### config.mk
export PLATFORM = ihp-sg13g2
export DESIGN_NAME = uart_rx_frame_flat
export DESIGN_NICKNAME = d
export VERILOG_FILES = /design/src/rtl/uart_rx_pkg.sv /design/src/rtl/uart_rx_frame_if.sv /design/src/rtl/uart_rx_sampler.sv /design/src/rtl/uart_rx_frame.sv /design/src/flat_wrapper.sv
export SDC_FILE = /design/constraint.sdc
export NUM_CORES = 1
export LEC_CHECK = 0
export BUFFER_PORTS_ARGS = -buffer_cell sg13g2_buf_2
export CORE_AREA = 17 17 109 112
export CTS_BUF_LIST = sg13g2_buf_8
export DETAILED_ROUTE_END_ITERATION = 10
export DIE_AREA = 0 0 126 129
export PLACE_DENSITY = 0.74
export REMOVE_ABC_BUFFERS = 1
export SLEW_MARGIN = 25
export SYNTH_ARGS = -nofsm -noshare
export SYNTH_HDL_FRONTEND = slang
export SYNTH_SLANG_ARGS = --single-unit
### constraint.sdc
create_clock -name CLK -period 2.5 [get_ports CLK]
set_input_delay 0.375 -clock CLK [delete_from_list [all_inputs] [get_ports CLK]]
set_output_delay 0.375 -clock CLK [all_outputs]
set_load 0.005 [all_outputs]
### src/rtl/uart_rx_pkg.sv
// Shared types and constants for the UART receive front-end.
// Holds the frame FSM state encoding, the legal oversample ratios and the parity-type codes.
package uart_rx_pkg;

    typedef enum logic [2:0] {
        IDLE,
        START,
        DATA,
        PARITY,
        STOP,
        DONE
    } rx_state_e;

    localparam int PRESCALE_8  = 8;
    localparam int PRESCALE_16 = 16;
    localparam int PRESCALE_32 = 32;

    localparam logic EVEN = 1'b0;
    localparam logic ODD  = 1'b1;

    // Parity bit the transmitter should have sent, given the XOR of the payload.
    function automatic logic parity_bit(input logic data_xor, input logic par_typ);
        return data_xor ^ par_typ;
    endfunction

endpackage

### src/rtl/uart_rx_frame_if.sv
// Serial-line, configuration and frame-output bundle of the UART receiver.
// The slave side is the receiver; the master side drives the line and consumes frames.
interface uart_rx_frame_if #(
    parameter int DATA_WIDTH     = 8,
    parameter int PRESCALE_WIDTH = 6
);

    logic                      RX_IN;
    logic [PRESCALE_WIDTH-1:0] PRESCALE;
    logic                      PAR_EN;
    logic                      PAR_TYP;
    logic [DATA_WIDTH-1:0]     P_DATA;
    logic                      DATA_VALID;
    logic                      PAR_ERR;
    logic                      STP_ERR;

    modport master (
        output RX_IN, PRESCALE, PAR_EN, PAR_TYP,
        input  P_DATA, DATA_VALID, PAR_ERR, STP_ERR
    );

    modport slave (
        input  RX_IN, PRESCALE, PAR_EN, PAR_TYP,
        output P_DATA, DATA_VALID, PAR_ERR, STP_ERR
    );

endinterface

### src/rtl/uart_rx_sampler.sv
// RX line synchroniser, per-bit edge counter and three-sample mid-bit majority vote.
// The counter free-runs 0..prescale-1 while run is high and parks at 0 otherwise.
module uart_rx_sampler #(
    parameter int PRESCALE_WIDTH = 6
) (
    input  logic                      CLK,
    input  logic                      RST,
    input  logic                      rx_in,
    input  logic                      run,
    input  logic [PRESCALE_WIDTH-1:0] prescale,
    output logic                      line,
    output logic [PRESCALE_WIDTH-1:0] ec,
    output logic                      sampled_bit,
    output logic                      bit_done
);

    logic                      sync1;
    logic                      sync2;
    logic [2:0]                samples;
    logic [PRESCALE_WIDTH-1:0] half;

    assign half = {1'b0, prescale[PRESCALE_WIDTH-1:1]};

    // NOTE: synchroniser flops reset to the idle-high line level so that
    // reset release never looks like a falling start edge.
    always_ff @(posedge CLK or negedge RST) begin
        if (!RST) begin
            sync1 <= 1'b1;
            sync2 <= 1'b1;
        end else begin
            sync1 <= rx_in;
            sync2 <= sync1;
        end
    end

    assign line     = sync2;
    assign bit_done = (ec == prescale - PRESCALE_WIDTH'(1));

    always_ff @(posedge CLK or negedge RST) begin
        if (!RST) begin
            ec <= '0;
        end else if (run) begin
            ec <= bit_done ? '0 : ec + PRESCALE_WIDTH'(1);
        end else begin
            ec <= '0;
        end
    end

    // Three consecutive samples centred on mid-bit.
    always_ff @(posedge CLK or negedge RST) begin
        if (!RST) begin
            samples <= 3'b111;
        end else begin
            if (ec == half - PRESCALE_WIDTH'(2)) samples[0] <= line;
            if (ec == half - PRESCALE_WIDTH'(1)) samples[1] <= line;
            if (ec == half)                      samples[2] <= line;
        end
    end

    assign sampled_bit = (samples[0] & samples[1]) |
                         (samples[0] & samples[2]) |
                         (samples[1] & samples[2]);

endmodule

### src/rtl/uart_rx_frame.sv
// UART receive frame engine: start/data/parity/stop FSM around the oversampling sampler.
// Emits registered one-cycle DATA_VALID / PAR_ERR / STP_ERR pulses during the DONE cycle.
module uart_rx_frame
    import uart_rx_pkg::*;
#(
    parameter int DATA_WIDTH     = 8,
    parameter int PRESCALE_WIDTH = 6
) (
    input  logic            CLK,
    input  logic            RST,
    uart_rx_frame_if.slave  rx
);

    localparam int BC_WIDTH = (DATA_WIDTH > 1) ? $clog2(DATA_WIDTH) : 1;
    localparam logic [BC_WIDTH-1:0] LAST_BIT = BC_WIDTH'(DATA_WIDTH - 1);

    rx_state_e                 state_q;
    rx_state_e                 state_d;
    logic [PRESCALE_WIDTH-1:0] prescale_q;
    logic                      par_en_q;
    logic                      par_typ_q;
    logic [DATA_WIDTH-1:0]     shift_q;
    logic [BC_WIDTH-1:0]       bc_q;
    logic                      par_flag_q;

    logic                      line;
    logic [PRESCALE_WIDTH-1:0] ec;
    logic                      sampled_bit;
    logic                      bit_done;
    logic                      vote_ready;
    logic                      run;
    logic                      start_det;
    logic                      valid_d;
    logic                      par_err_d;
    logic                      stp_err_d;

    uart_rx_sampler #(
        .PRESCALE_WIDTH (PRESCALE_WIDTH)
    ) u_sampler (
        .CLK         (CLK),
        .RST         (RST),
        .rx_in       (rx.RX_IN),
        .run         (run),
        .prescale    (prescale_q),
        .line        (line),
        .ec          (ec),
        .sampled_bit (sampled_bit),
        .bit_done    (bit_done)
    );

    // Majority vote is settled one edge after the last mid-bit sample.
    assign vote_ready = (ec == {1'b0, prescale_q[PRESCALE_WIDTH-1:1]} + PRESCALE_WIDTH'(1));
    assign start_det  = ((state_q == IDLE) || (state_q == DONE)) && !line;

    // NOTE: every signal driven here gets a default first, so no path
    // through the case statement can infer a latch.
    always_comb begin
        state_d   = state_q;
        valid_d   = 1'b0;
        par_err_d = 1'b0;
        stp_err_d = 1'b0;
        unique case (state_q)
            IDLE, DONE: begin
                state_d = line ? IDLE : START;
            end
            START: begin
                if (vote_ready && sampled_bit) begin
                    state_d = IDLE;
                end else if (bit_done) begin
                    state_d = DATA;
                end
            end
            DATA: begin
                if (bit_done && (bc_q == LAST_BIT)) begin
                    state_d = par_en_q ? PARITY : STOP;
                end
            end
            PARITY: begin
                if (bit_done) state_d = STOP;
            end
            STOP: begin
                if (bit_done) begin
                    state_d = DONE;
                    if (par_flag_q)        par_err_d = 1'b1;
                    else if (!sampled_bit) stp_err_d = 1'b1;
                    else                   valid_d   = 1'b1;
                end
            end
            default: state_d = IDLE;
        endcase
    end

    // The edge counter runs for exactly the cycles that belong to a frame bit;
    // leaving START on a glitch or finishing STOP parks it back at zero.
    assign run = (state_d == START) || (state_d == DATA) ||
                 (state_d == PARITY) || (state_d == STOP);

    // NOTE: sequential state uses non-blocking assignments only, so every
    // flop samples the pre-edge value of its neighbours.
    always_ff @(posedge CLK or negedge RST) begin
        if (!RST) begin
            state_q       <= IDLE;
            prescale_q    <= PRESCALE_WIDTH'(PRESCALE_8);
            par_en_q      <= 1'b0;
            par_typ_q     <= EVEN;
            shift_q       <= '0;
            bc_q          <= '0;
            par_flag_q    <= 1'b0;
            rx.P_DATA     <= '0;
            rx.DATA_VALID <= 1'b0;
            rx.PAR_ERR    <= 1'b0;
            rx.STP_ERR    <= 1'b0;
        end else begin
            state_q       <= state_d;
            rx.DATA_VALID <= valid_d;
            rx.PAR_ERR    <= par_err_d;
            rx.STP_ERR    <= stp_err_d;
            if (valid_d) rx.P_DATA <= shift_q;

            // Configuration is frozen for the whole frame at its start edge.
            if (start_det) begin
                prescale_q <= rx.PRESCALE;
                par_en_q   <= rx.PAR_EN;
                par_typ_q  <= rx.PAR_TYP;
                par_flag_q <= 1'b0;
                bc_q       <= '0;
            end

            if ((state_q == DATA) && bit_done) begin
                shift_q <= {sampled_bit, shift_q[DATA_WIDTH-1:1]};
                bc_q    <= (bc_q == LAST_BIT) ? '0 : bc_q + BC_WIDTH'(1);
            end

            if ((state_q == PARITY) && bit_done) begin
                par_flag_q <= (sampled_bit != parity_bit(^shift_q, par_typ_q));
            end
        end
    end

endmodule

### src/flat_wrapper.sv
// flat-port wrapper written by rule: the top's interface ports become plain ports
module uart_rx_frame_flat import uart_rx_pkg::*;
#(
    parameter int DATA_WIDTH     = 8,
    parameter int PRESCALE_WIDTH = 6
)
  (CLK, RST, rx_RX_IN, rx_PRESCALE, rx_PAR_EN, rx_PAR_TYP, rx_P_DATA, rx_DATA_VALID, rx_PAR_ERR, rx_STP_ERR);
  uart_rx_frame_if #(.DATA_WIDTH(DATA_WIDTH), .PRESCALE_WIDTH(PRESCALE_WIDTH)) rx_i ();
  input  logic CLK;
  input  logic RST;
  input wire logic [$bits(rx_i.RX_IN)-1:0] rx_RX_IN;
  input wire logic [$bits(rx_i.PRESCALE)-1:0] rx_PRESCALE;
  input wire logic [$bits(rx_i.PAR_EN)-1:0] rx_PAR_EN;
  input wire logic [$bits(rx_i.PAR_TYP)-1:0] rx_PAR_TYP;
  output wire logic [$bits(rx_i.P_DATA)-1:0] rx_P_DATA;
  output wire logic [$bits(rx_i.DATA_VALID)-1:0] rx_DATA_VALID;
  output wire logic [$bits(rx_i.PAR_ERR)-1:0] rx_PAR_ERR;
  output wire logic [$bits(rx_i.STP_ERR)-1:0] rx_STP_ERR;
  assign rx_i.RX_IN = rx_RX_IN;
  assign rx_i.PRESCALE = rx_PRESCALE;
  assign rx_i.PAR_EN = rx_PAR_EN;
  assign rx_i.PAR_TYP = rx_PAR_TYP;
  assign rx_P_DATA = rx_i.P_DATA;
  assign rx_DATA_VALID = rx_i.DATA_VALID;
  assign rx_PAR_ERR = rx_i.PAR_ERR;
  assign rx_STP_ERR = rx_i.STP_ERR;
  uart_rx_frame #(.DATA_WIDTH(DATA_WIDTH), .PRESCALE_WIDTH(PRESCALE_WIDTH)) u_core (.CLK(CLK), .RST(RST), .rx(rx_i));
endmodule
==> impl.org, run 1 <==
** STA
- Based on the critical path, the design can be clocked at up to 519 MHz.
- Max-slew violation total from the final report :: 0
- RSZ-0062 raised after global routing :: false
- Setup total negative slack on the finished layout was measured at 0 ns.
- Period utilization :: 77.0%
- Across all setup checks in the final design, the least slack found is about 0.57 ns.
- The number of endpoints with negative hold slack in the final report was 0.
- Slew @ Worst Pin :: 0.516 ns
- Max-fanout violation count :: 0
- The clock period could shrink to 1.93 ns.
- Setup clock skew after layout :: 0.00192 ns
- Worst-case headroom to the max-slew limit :: 79.4%
- Setup violations remaining at the end of the flow were counted as 0.

** Synth
- After Yosys synthesis, and, or, nand and nor cells account for 19.3% of the synthesized area.
- By area, the combinational part of the netlist is dominated by simple AND/OR/NAND/NOR gates.
- Mux share of post-synthesis cell area :: 10.8%
- For this run, the number of Yosys warnings is 1.
- For this run, the register share of the synthesized area comes to 48.5%.
- Synthesized instance count :: ~250
- Compound-gate portion of the synthesized area :: 6.82%
- The synthesized netlist contains 33 unique library cells.
- Synthesis inferred 45 register bits.
- The cell area that synthesis handed to floorplanning was 0.00455 mm2.
- Synthesized-area fraction occupied by xor and xnor cells :: a little under a tenth
- The average instance in the mapped netlist occupies 18.5 um2.

** Global routing
- Initial antenna violation count :: 0
- Across every metal layer, demand over resource in global routing totals about 6.0%.
- Remaining global-route overflow :: 0
- First-pass GRT wire length :: roughly 11 mm
- Entering global routing, the biggest net connects 9 pins.
- The via count of the first global-routing pass was 1,856.

** Floorplanning
- Die outline width :: 126 um
- Height of the die :: 129 um
- For this configuration, the core starts out at a cell density of a little over half.
- Tap Cells :: 0
- The die covers 0.0163 mm2.
- I/O pin total :: 22
- Row Count :: 24
- The floorplan step defined a core boundary enclosing between 0.008 and 0.009 mm2.

** Finish
- NumNets Final :: 292
- The area growth from synthesis to layout is 6.98%.
- Layout cell share with drive strength beyond 1 :: 12.8%
- Layout Cells excl Fill :: between 200 and 300
- The repair_antennas step left the layout with diodes totalling 0.
- Counting the fill cells in the layout gives 431.
- Final core utilization :: between 50% and 60%
- After routing the design area is 0.00487 mm2.

** Pwr
- VDD sags by at most about 4.5 mV.
- In this run the static leakage power is 242 nW.
- Net switching power :: around 0.00069 W
- Switching Fraction :: between 20% and 30%
- Fraction of power consumed by sequential logic :: 51.5%
- Logic gate share of total power :: about 31%
- Cell Pwr Density :: 511 mW/mm2
- The internal portion of the total power is 0.00180 W.
- In this run, the clock network consumes around 18% of the power.

** Clock tree
- Clock-pin slew of the registers on the worst-case setup and hold paths :: 0.03 ns
- Clock buffer depth :: 2
- TritonCTS built the clock tree.
- Count of instances resized after the clock tree is built :: 0
- TritonCTS created 9 clock buffers.
- Buffers added to address setup during post-CTS repair amount to 0.
- Clock sink count :: 45
- Clock root cell :: sg13g2_buf_8
- Clock insertion delay at the later pin of the skew report :: between 0.15 and 0.2 ns
- CTS H-Tree Depth :: 3
- Hold repair after CTS inserted 0 buffers.

** Worst setup path
- The setup path with the least slack is of type reg -> reg.
- Startpoint of the worst-slack reg-to-reg timing path :: u_core.prescale_q[3]$_DFFE_PN1P_
- R2r worst-path depth :: 7
- Nature of the critical path startpoint :: flip-flop
- CP required :: 2.55 ns
- Endpoint kind of the worst setup timing path :: flip-flop
- Data on the critical path arrives at its endpoint at just under 2 ns.
- Critical path fanouts, max :: 8
- In this run the worst setup path begins at u_core.prescale_q[3]$_DFFE_PN1P_.

** Status
- Run status :: finished, final reports clean

** Placed design
- Detailed placer's ending HPWL :: 4.96 mm
- After detailed placement, the total cell area comes to roughly 0.0046 mm2.
- Final weighted congestion of routability-driven global placement :: roughly 0.46
- During placement, the flow inserted port buffers numbering 21.
- Timing analysis after detailed placement gives a worst setup slack of 0.578 ns.
- The number of placed instances, taps included, is 270.

** Flow run
- The tool flagged a number of max-cap violations equal to 0.

** Route
- Starting DRT DRC Count :: 137
- Total iterations of the first detailed-routing run :: 4
- DRC violation count after routing :: 0
- Summed over all layers, the routed wires come to 6.55 mm.
- Summing over every cut layer, the via total after detailed routing is around 1,800.
- The detail route stage leaves a number of antenna-violating nets equal to 0.
- Detail-routed net length per standard cell :: approximately 23 um
- DR vias/cell :: 6.35

** Min path
- The min-delay analysis places its worst path in the category reg -> reg.
- The startpoint identified for the worst hold timing path is u_core.u_sampler.sync1$_DFF_PN1_.
- The worst hold path was traced through 0 stages.
## stage by stage
stage,hold WS (ns),total power [W]
floorplan,0.184,0.00187
global route,0.203,0.00263
detailed placement,0.188,0.00204
finish,0.193,0.00249
CTS,0.196,0.00249
global placement,0.187,0.00203
## metal layers
metal	routed length (um)	GRT usage (%)	vias up
Metal5	31	0	-
Metal4	154	0	4
Metal3	2930	9.62	40
Metal2	3430	15.2	788
Metal1	-	-	958
## cell usage after synthesis
master	count	area, um2
sg13g2_dfrbpq_1	45	2200
sg13g2_mux2_1	27	490
sg13g2_xnor2_1	20	290
sg13g2_nand2_1	16	116
sg13g2_o21ai_1	16	145
sg13g2_nor2_1	15	109
sg13g2_nor3_1	14	127
sg13g2_nand2b_1	12	109
sg13g2_nor2b_1	11	99.8
sg13g2_xor2_1	9	131
sg13g2_a21oi_1	7	63.5
sg13g2_nand3_1	6	54.4
sg13g2_buf_4	5	72.6
sg13g2_inv_1	5	27.2
sg13g2_nand4_1	5	54.4
sg13g2_a22oi_1	3	32.5
sg13g2_buf_1	3	21.8
sg13g2_buf_8	3	70.8
sg13g2_nand3b_1	3	38.1
sg13g2_nor4_1	3	32.7
sg13g2_a21o_1	2	25.4
sg13g2_and2_1	2	18.1
sg13g2_and3_1	2	25.4
sg13g2_or2_1	2	18.1
sg13g2_or3_1	2	25.4
sg13g2_a21o_2	1	14.5
sg13g2_a21oi_2	1	14.5
sg13g2_a221oi_1	1	14.5
sg13g2_buf_16	1	45.4
sg13g2_buf_2	1	9.07
sg13g2_nor2_2	1	10.9
sg13g2_nor3_2	1	16.3
sg13g2_nor4_2	1	21.8
## logic make-up after synthesis
logic type	Yosys count
muxes	27
DFF	45
AOI/OAI and AO/OA	31
xor gates and xnor gates	29
and+or+nand+nor	96
buffers and inverters	18
## critical path, stage by stage (launching register included)
cell             delay, ns
sg13g2_dfrbpq_1       0.20
sg13g2_buf_1          0.19
sg13g2_xnor2_1        0.15
sg13g2_mux2_1         0.16
sg13g2_a21o_2         0.12
sg13g2_nand3_1        0.23
sg13g2_nor4_2         0.50
sg13g2_mux2_1         0.26
## flip-flops by register name, summed over array words and instances (netlist names), 3 cells and up
register and count:
u_core.state_q 3, u_core.bc_q 3, u_core.u_sampler.ec 6, u_core.prescale_q 6, u_core.rx.P_DATA 8, u_core.shift_q 8, u_core.u_sampler.samples 3
## final timing paths
kind                            slack (ns)                          endpoint
worst max-delay path                  0.57   u_core.rx.P_DATA[3]$_DFFE_PN0P_
worst min-delay path                  0.19   u_core.u_sampler.line$_DFF_PN1_
worst max register to register        0.57   u_core.rx.P_DATA[3]$_DFFE_PN0P_
worst min register to register        0.19   u_core.u_sampler.line$_DFF_PN1_
max in group asynchronous             1.45      u_core.par_typ_q$_DFFE_PN0P_
min in group asynchronous             0.42  u_core.prescale_q[1]$_DFFE_PN0P_
## cell usage in the layout, fill, tap and decap left out
master	instances
sg13g2_a21o_2	1
sg13g2_xnor2_1	20
sg13g2_nor4_1	3
sg13g2_or3_1	2
sg13g2_nand4_1	5
sg13g2_and3_1	2
sg13g2_nor3_1	14
sg13g2_a21oi_1	7
sg13g2_nor3_2	1
sg13g2_nand3b_1	3
sg13g2_mux2_1	27
sg13g2_xor2_1	9
sg13g2_nor2_2	1
sg13g2_o21ai_1	16
sg13g2_buf_8	9
sg13g2_nand2b_1	12
sg13g2_nand2_1	16
sg13g2_a22oi_1	3
sg13g2_nand3_1	6
sg13g2_a221oi_1	1
sg13g2_nor2b_1	11
sg13g2_buf_2	22
sg13g2_and2_1	2
sg13g2_dfrbpq_1	45
sg13g2_buf_1	15
sg13g2_nor4_2	1
sg13g2_inv_1	8
sg13g2_nor2_1	15
sg13g2_a21oi_2	1
sg13g2_a21o_1	2
sg13g2_or2_1	2
## cell type report
class | count | area, um2 | area share (%)
inverter | 5 | 27.2 | 0.559
clock buffer | 9 | 212 | 4.36
sequential | 45 | 2200 | 45.3
multi-input combinational | 183 | 2100 | 43.1
timing repair buffer | 37 | 308 | 6.34
clock inverter | 3 | 16.3 | 0.336
## power groups by stage
stage          Combinational (W)  Sequential [W]  Clock, W
2_1_floorplan           0.000578         0.00129         0
3_3_place_gp            0.000744         0.00129         0
3_5_place_dp            0.000754         0.00129         0
4_1_cts                 0.000759         0.00128  0.000453
5_1_grt                 0.000850         0.00130  0.000480
6_report                0.000764         0.00128  0.000444
(Power assumes the default switching activity.)
==> run 2: changes to the inputs <==
- clock period: 2.5 -> 1.8 ns (I/O delays scaled with it)
==> impl.org, run 2 (synthesis results as in run 1) <==
** Status
- Run status :: finished, final reports clean

** STA
- The max-fanout violation count was 0.
- On the final layout, the worst clock skew is approximately 0.0040 ns.
- The max-slew violation count is 0.
- The smallest clock period supported by the final layout is computed as 1.59 ns.
- In the finished design, the share of the clock period the worst path needs comes to 88.2%.
- Endpoints failing setup :: 0
- In this run the tightest slew margin relative to its limit is ~91%.
- Total negative slack for setup checks :: 0 ns
- RSZ-0062 raised after global routing :: false
- Worst hold slack :: 0.194 ns
- Slew @ Worst Pin :: around 0.22 ns
- Final Hold Viols :: 0
- For this run, the top clock speed supported by timing is 630 MHz.
- Post-layout worst setup margin :: 0.212 ns

** Placed design
- Buffers placed on the I/O ports in this run total 21.
- Post-place setup slack :: 0.217 ns
- Final weighted congestion of routability-driven global placement :: 0.465
- The wire-length estimate of the detail-placed layout is 5.24 mm.
- Placed inst area :: 0.00470 mm2

** Min path
- Start point of the worst hold path :: u_core.u_sampler.sync1$_DFF_PN1_
- The min-delay analysis places its worst path in the category reg -> reg.

** Clock tree
- Clock sink count :: 45
- Clock buffer depth :: 2
- In this run, post-CTS hold repair placed 0 buffers.
- Clock tree from TritonCTS :: built
- The number of clock buffers added by TritonCTS is 9.
- Clock-pin slew was measured on the worst setup and hold paths at 0.03 ns.
- Clock insertion delay at the later pin of the skew report :: 0.17 ns
- The H-tree was split into 3 levels.
- Count of instances resized after the clock tree is built :: 0
- The tree is rooted in a sg13g2_buf_8.
- Buffers added to address setup during post-CTS repair amount to 0.

** Route
- Dividing the detail-routed wire length by the instance count gives between 20 and 25 um.
- Detailed-route via count :: ~1,800
- In this run the remaining antenna-violating nets after routing total 0.
- Routed Wire Length :: 6.92 mm
- After detailed routing, the number of vias per cell comes to 6.04.
- Starting DRT DRC Count :: 93
- Total iterations of the first detailed-routing run :: 4
- DRC violation count after routing :: 0

** Finish
- Biggest registers after layout :: u_core.rx.P_DATA (8), u_core.shift_q (8)
- Commonest cells after routing, fill and taps aside :: sg13g2_dfrbpq_1 (45), sg13g2_mux2_1 (27), sg13g2_buf_1 (25)
- Area delta synth->final :: 8.38%
- Finished layout cell area :: approximately 0.0049 mm2
- Layout cell share with drive strength beyond 1 :: 12.0%
- The library cell used most frequently in the layout, excluding fill and tap cells, is sg13g2_dfrbpq_1.
- After filler insertion, the fill cell instance count of the layout stands at 437.
- The number of antenna diodes in the final layout is 0.
- After the last flow step, the layout net total stands at 301.

** Floorplanning
- The floorplan has 24 rows.
- The die is 126 um wide.
- The die covers 0.0163 mm2.
- The flow inserted 0 tap cells.
- The floorplan step defined a core boundary enclosing 0.00832 mm2.
- Once the floorplan was initialized, standard cells occupied 54.7% of the core.
- The die is 129 um tall.
- I/O pin total :: 22

** Pwr
- Total power consumption of the routed design :: 0.00348 W
- Cell Pwr Density :: 706 mW/mm2
- VDD sags by at most 6.78 mV.
- Cell leakage power :: 238 nW

** Worst setup path
- Launching instance or port of the critical path :: u_core.prescale_q[2]$_DFFE_PN0P_
- Startpoint of the worst-slack reg-to-reg timing path :: u_core.prescale_q[2]$_DFFE_PN0P_
- Nature of the critical path startpoint :: flip-flop
- By startpoint and endpoint, the worst setup path is classified as reg -> reg.
- Endpoint kind of the worst setup timing path :: flip-flop
- Critical path fanouts, max :: 8
- CP required :: 1.85 ns
- Critical Path AT :: 1.64 ns

** Global routing
- GRT Util Overall :: 6.22%
- The number of antenna violations at the first check in global routing is 0.
- The first global-routing pass estimated around 11 mm of wire.
- Remaining global-route overflow :: 0
- The via count of the first global-routing pass is 1,755.
- Largest net degree at the start of global routing :: 9

** Flow run
- Across the run, the number of max-cap violations was 0.
-- run 2: cell count changes in the layout (fill, tap and decap cells not counted), sizes merged --
cell,previous run,this run
buf,46,55
-- run 2: worst paths after layout --
path,end,slack [ns],cells past startpoint
setup / recovery,u_core.rx.P_DATA[3]$_DFFE_PN0P_,0.21,7
hold reg to reg,u_core.u_sampler.line$_DFF_PN1_,0.19,0
min in group asynchronous,u_core.prescale_q[4]$_DFFE_PN0P_,0.28,1
hold / removal,u_core.u_sampler.line$_DFF_PN1_,0.19,0
setup reg to reg,u_core.rx.P_DATA[3]$_DFFE_PN0P_,0.21,7
max in group asynchronous,u_core.par_typ_q$_DFFE_PN0P_,1.00,3
-- run 2: through the flow --
| step | std cells | util, % |
|---|---|---|
| 6_report | 291 | 59.3 |
| 3_5_place_dp | 279 | 56.5 |
| 2_1_floorplan | 233 | - |
| 3_3_place_gp | 279 | 56.5 |
| 5_1_grt | 291 | 59.3 |
| 4_1_cts | 291 | 59.3 |
-- run 2: per-layer routing --
layer   track usage, %  routed length [um]  up-vias
Metal1               -                   -      968
Metal5               0                   0        -
Metal3            9.53                3040       14
Metal4               0                  40        0
Metal2            16.3                3840      777
-- run 2: layout make-up --
class / count / area (um2) / share of cell area (%)
clock inverters: 3 / 16.3 / 0.331
repair buffers: 46 / 372 / 7.55
clock buffers: 9 / 212 / 4.31
flip-flops and latches: 45 / 2200 / 44.7
inverters: 5 / 27.2 / 0.552
multi-input cells: 183 / 2100 / 42.5
-- run 2: critical path, stage by stage, from the launching register on --
cell,delay (ns)
sg13g2_dfrbpq_1,0.23
sg13g2_or2_1,0.21
sg13g2_or3_1,0.18
sg13g2_a21oi_2,0.09
sg13g2_nand3_1,0.15
sg13g2_nor4_2,0.15
sg13g2_buf_1,0.23
sg13g2_mux2_1,0.21
-- run 2: where the power goes --
group          internal [W]  total [W]  switching, W
clock              0.000372   0.000622      0.000250
combinational      0.000506    0.00107      0.000563
sequential          0.00163    0.00179      0.000162
==> run 3: changes to the inputs <==
- REMOVE_ABC_BUFFERS: 1 -> default
==> impl.org, run 3 (synthesis results as in run 1) <==
** Pwr
- Cell Pwr Density :: 714 mW/mm2
- Across the VDD grid, the largest voltage drop is 6.91 mV.
- After layout, the design draws a total of between 0.003 and 0.004 W.
- Cell leakage power :: 240 nW

** Floorplanning
- Placeable core area :: 0.00832 mm2
- The floorplan has 24 rows.
- The die is 126 um wide.
- In this run the count of I/O pins placed on the die edge is 22.
- Once the floorplan was initialized, standard cells occupied ~55% of the core.
- The floorplan step defined a die boundary enclosing 0.0163 mm2.
- Height of the die :: 129 um
- Tap Cells :: 0

** STA
- Derived from the worst setup path, the maximum achievable clock frequency is just over 600 MHz.
- For the pin with the worst max-slew slack, the measured transition is 0.388 ns.
- Across all hold checks on the routed design, the worst slack comes to 0.198 ns.
- The worst pin sits at a relative slew slack of 84.5%.
- Setup repair after global routing left no endpoint under its margin.
- Endpoints failing setup :: 0
- The final critical path takes up between 90% and 100% of the cycle.
- Max-slew violation total from the final report :: 0
- Between clock sinks in the finished design, the worst skew comes to ~0.0025 ns.
- Total negative slack for setup checks :: 0 ns
- Max-fanout violation count :: 0
- Setup slack closes at between 0.1 and 0.15 ns.
- Final Hold Viols :: 0
- Post-layout min period :: 1.65 ns

** Worst setup path
- STA classifies the critical path startpoint as a flip-flop.
- Register-to-register setup slack :: 0.15 ns
- Critical path fanouts, max :: 7
- The worst register-to-register path has a depth of 8.
- Data arrives at the worst endpoint at around 1.7 ns.
- STA puts the critical path data required time at 1.84 ns.
- Endpoint kind of the worst setup timing path :: flip-flop
- Startpoint of the worst-slack reg-to-reg timing path :: u_core.prescale_q[2]$_DFFE_PN0P_
- In this run the critical register-to-register path is captured at u_core.u_sampler.ec[5]$_DFF_PN0_.
- Worst setup path class :: reg -> reg

** Clock tree
- The longest clock path from root to sink contains 2 buffers.
- The clock tree synthesis step divided the H-tree into 3 levels.
- The tree is rooted in a sg13g2_buf_8.
- Post-CTS repair changed the size of 0 cells.
- Clock insertion delay at the later pin of the skew report :: roughly 0.17 ns
- TritonCTS Buffers :: 9
- Clock sink count :: 45
- TritonCTS built the clock tree.
- Cts hold-fix bufs :: 0
- Clock-pin slew of the registers on the worst-case setup and hold paths :: 0.03 ns
- Number of buffers inserted by post-CTS setup repair :: 0

** Route
- Detail-routed net length per standard cell :: 24.4 um
- Metal2 Wirelength :: 3.63 mm
- The detailed router finished its first iteration with 99 violations.
- Routed Wire Length :: 7.04 mm
- Detailed-route via count :: approximately 1,800
- The count of nets left with antenna violations once routing finished came out at 0.
- In the detailed route, the total length drawn on Metal4 is 273 um.
- The first detailed-routing pass took 4 iterations.
- Wire segments on Metal3 add up to 3.13 mm in the final route.
- For this run, design rule violations remaining after detail routing come to 0.
- Using the TritonRoute via totals, the vias-per-cell ratio works out to roughly 6.3.

** Finish
- Leaving out fill and tap cells, the most frequent cells in the layout are sg13g2_dfrbpq_1 (45), sg13g2_mux2_1 (27), sg13g2_buf_2 (23).
- The number of antenna diodes in the final layout is 0.
- The largest registers in the layout are u_core.rx.P_DATA (8), u_core.shift_q (8).
- For this run, the share of the core covered by cells in the final layout is 59.1%.
- Area delta synth->final :: 7.98%
- The filler cells instantiated in the layout total 438.
- The post-route netlist has 12.8% of its cells at a drive strength greater than 1.
- NumNets Final :: 298
- Most common cell after layout, fill and taps aside :: sg13g2_dfrbpq_1

** Placed design
- At the placement stage, the worst setup path has a slack of approximately 0.2 ns.
- Port buffering added 21 buffers.
- After legalization and detailed placement, the total HPWL measured approximately 5.4 mm.
- Final weighted congestion of routability-driven global placement :: 0.477

** Synth
- Synthesized Nets :: 257

** Global routing
- The first global-routing pass estimated 11.6 mm of wire.
- The number of antenna violations at the first check in global routing was 0.
- GRT Util Overall :: under 10%
- Remaining global-route overflow :: 0
- Entering global routing, the biggest net connects 9 pins.
- Via count of the first global-routing pass :: 1,915

** Min path
- Cell depth of the worst hold path :: 0
- Start point of the worst hold path :: u_core.u_sampler.sync1$_DFF_PN1_
- Min-Delay Endpoint :: u_core.u_sampler.line$_DFF_PN1_
- Path class of the lowest-slack min-delay path :: reg -> reg

** Status
- Run status :: finished, final reports clean

** Flow run
- Across the run, the number of max-cap violations was 0.
-- run 3: changes by cell type in the layout (fill, tap and decap cells not counted), sizes merged --
| cell | delta |
|---|---|
| buf | -3 |
-- run 3: worst max-delay path: stages (launching register included) --
cell and delay [ns]:
sg13g2_dfrbpq_1 0.25, sg13g2_buf_2 0.16, sg13g2_xnor2_1 0.18, sg13g2_xnor2_1 0.11, sg13g2_nor4_1 0.19, sg13g2_nand4_1 0.17
sg13g2_a221oi_1 0.20, sg13g2_buf_1 0.17, sg13g2_nor3_1 0.08
-- run 3: how the worst max path moves through the flow --
| stage | startpoint | end | slack [ns] | cells after the start |
|---|---|---|---|---|
| global route | u_core.prescale_q[2]$_DFFE_PN0P_ | u_core.u_sampler.ec[5]$_DFF_PN0_ | 0.01 | 8 |
| global placement | u_core.prescale_q[2]$_DFFE_PN0P_ | u_core.u_sampler.ec[5]$_DFF_PN0_ | 0.21 | 8 |
| finish | u_core.prescale_q[2]$_DFFE_PN0P_ | u_core.u_sampler.ec[5]$_DFF_PN0_ | 0.15 | 8 |
| floorplan | u_core.prescale_q[1]$_DFFE_PN0P_ | u_core.rx.P_DATA[0]$_DFFE_PN0P_ | 0.30 | 8 |
| CTS | u_core.prescale_q[2]$_DFFE_PN0P_ | u_core.u_sampler.ec[5]$_DFF_PN0_ | 0.17 | 8 |
| detailed placement | u_core.prescale_q[3]$_DFFE_PN1P_ | u_core.rx.P_DATA[4]$_DFFE_PN0P_ | 0.20 | 8 |
-- run 3: layout make-up --
cell class | count | area [um2] | area share [%]
inverters | 5 | 27.2 | 0.554
clock buffers | 9 | 212 | 4.32
multi-input cells | 183 | 2100 | 42.7
repair buffers | 43 | 354 | 7.20
clock inverters | 3 | 16.3 | 0.332
flip-flops and latches | 45 | 2200 | 44.9
-- run 3: metrics by stage --
stage                     area (um2)  cells
final                           4910    288
after global placement          4680    276
after detailed placement        4680    276
after floorplan                 4550    246
after global routing            4910    288
after CTS                       4910    288
-- run 3: power breakdown --
part	internal, W	switching, W
clock	0.000372	0.000250
combinational	0.000513	0.000574
sequential	0.00163	0.000167
-- run 3: routing by layer --
| metal | track usage [%] | vias to the layer above | part of all wire (%) |
|---|---|---|---|
| Metal4 | 0.0902 | 0 | 3.9 |
| Metal3 | 10.1 | 41 | 44 |
| Metal5 | 0 | - | 0 |
| Metal2 | 16.8 | 802 | 52 |
| Metal1 | - | 964 | - |
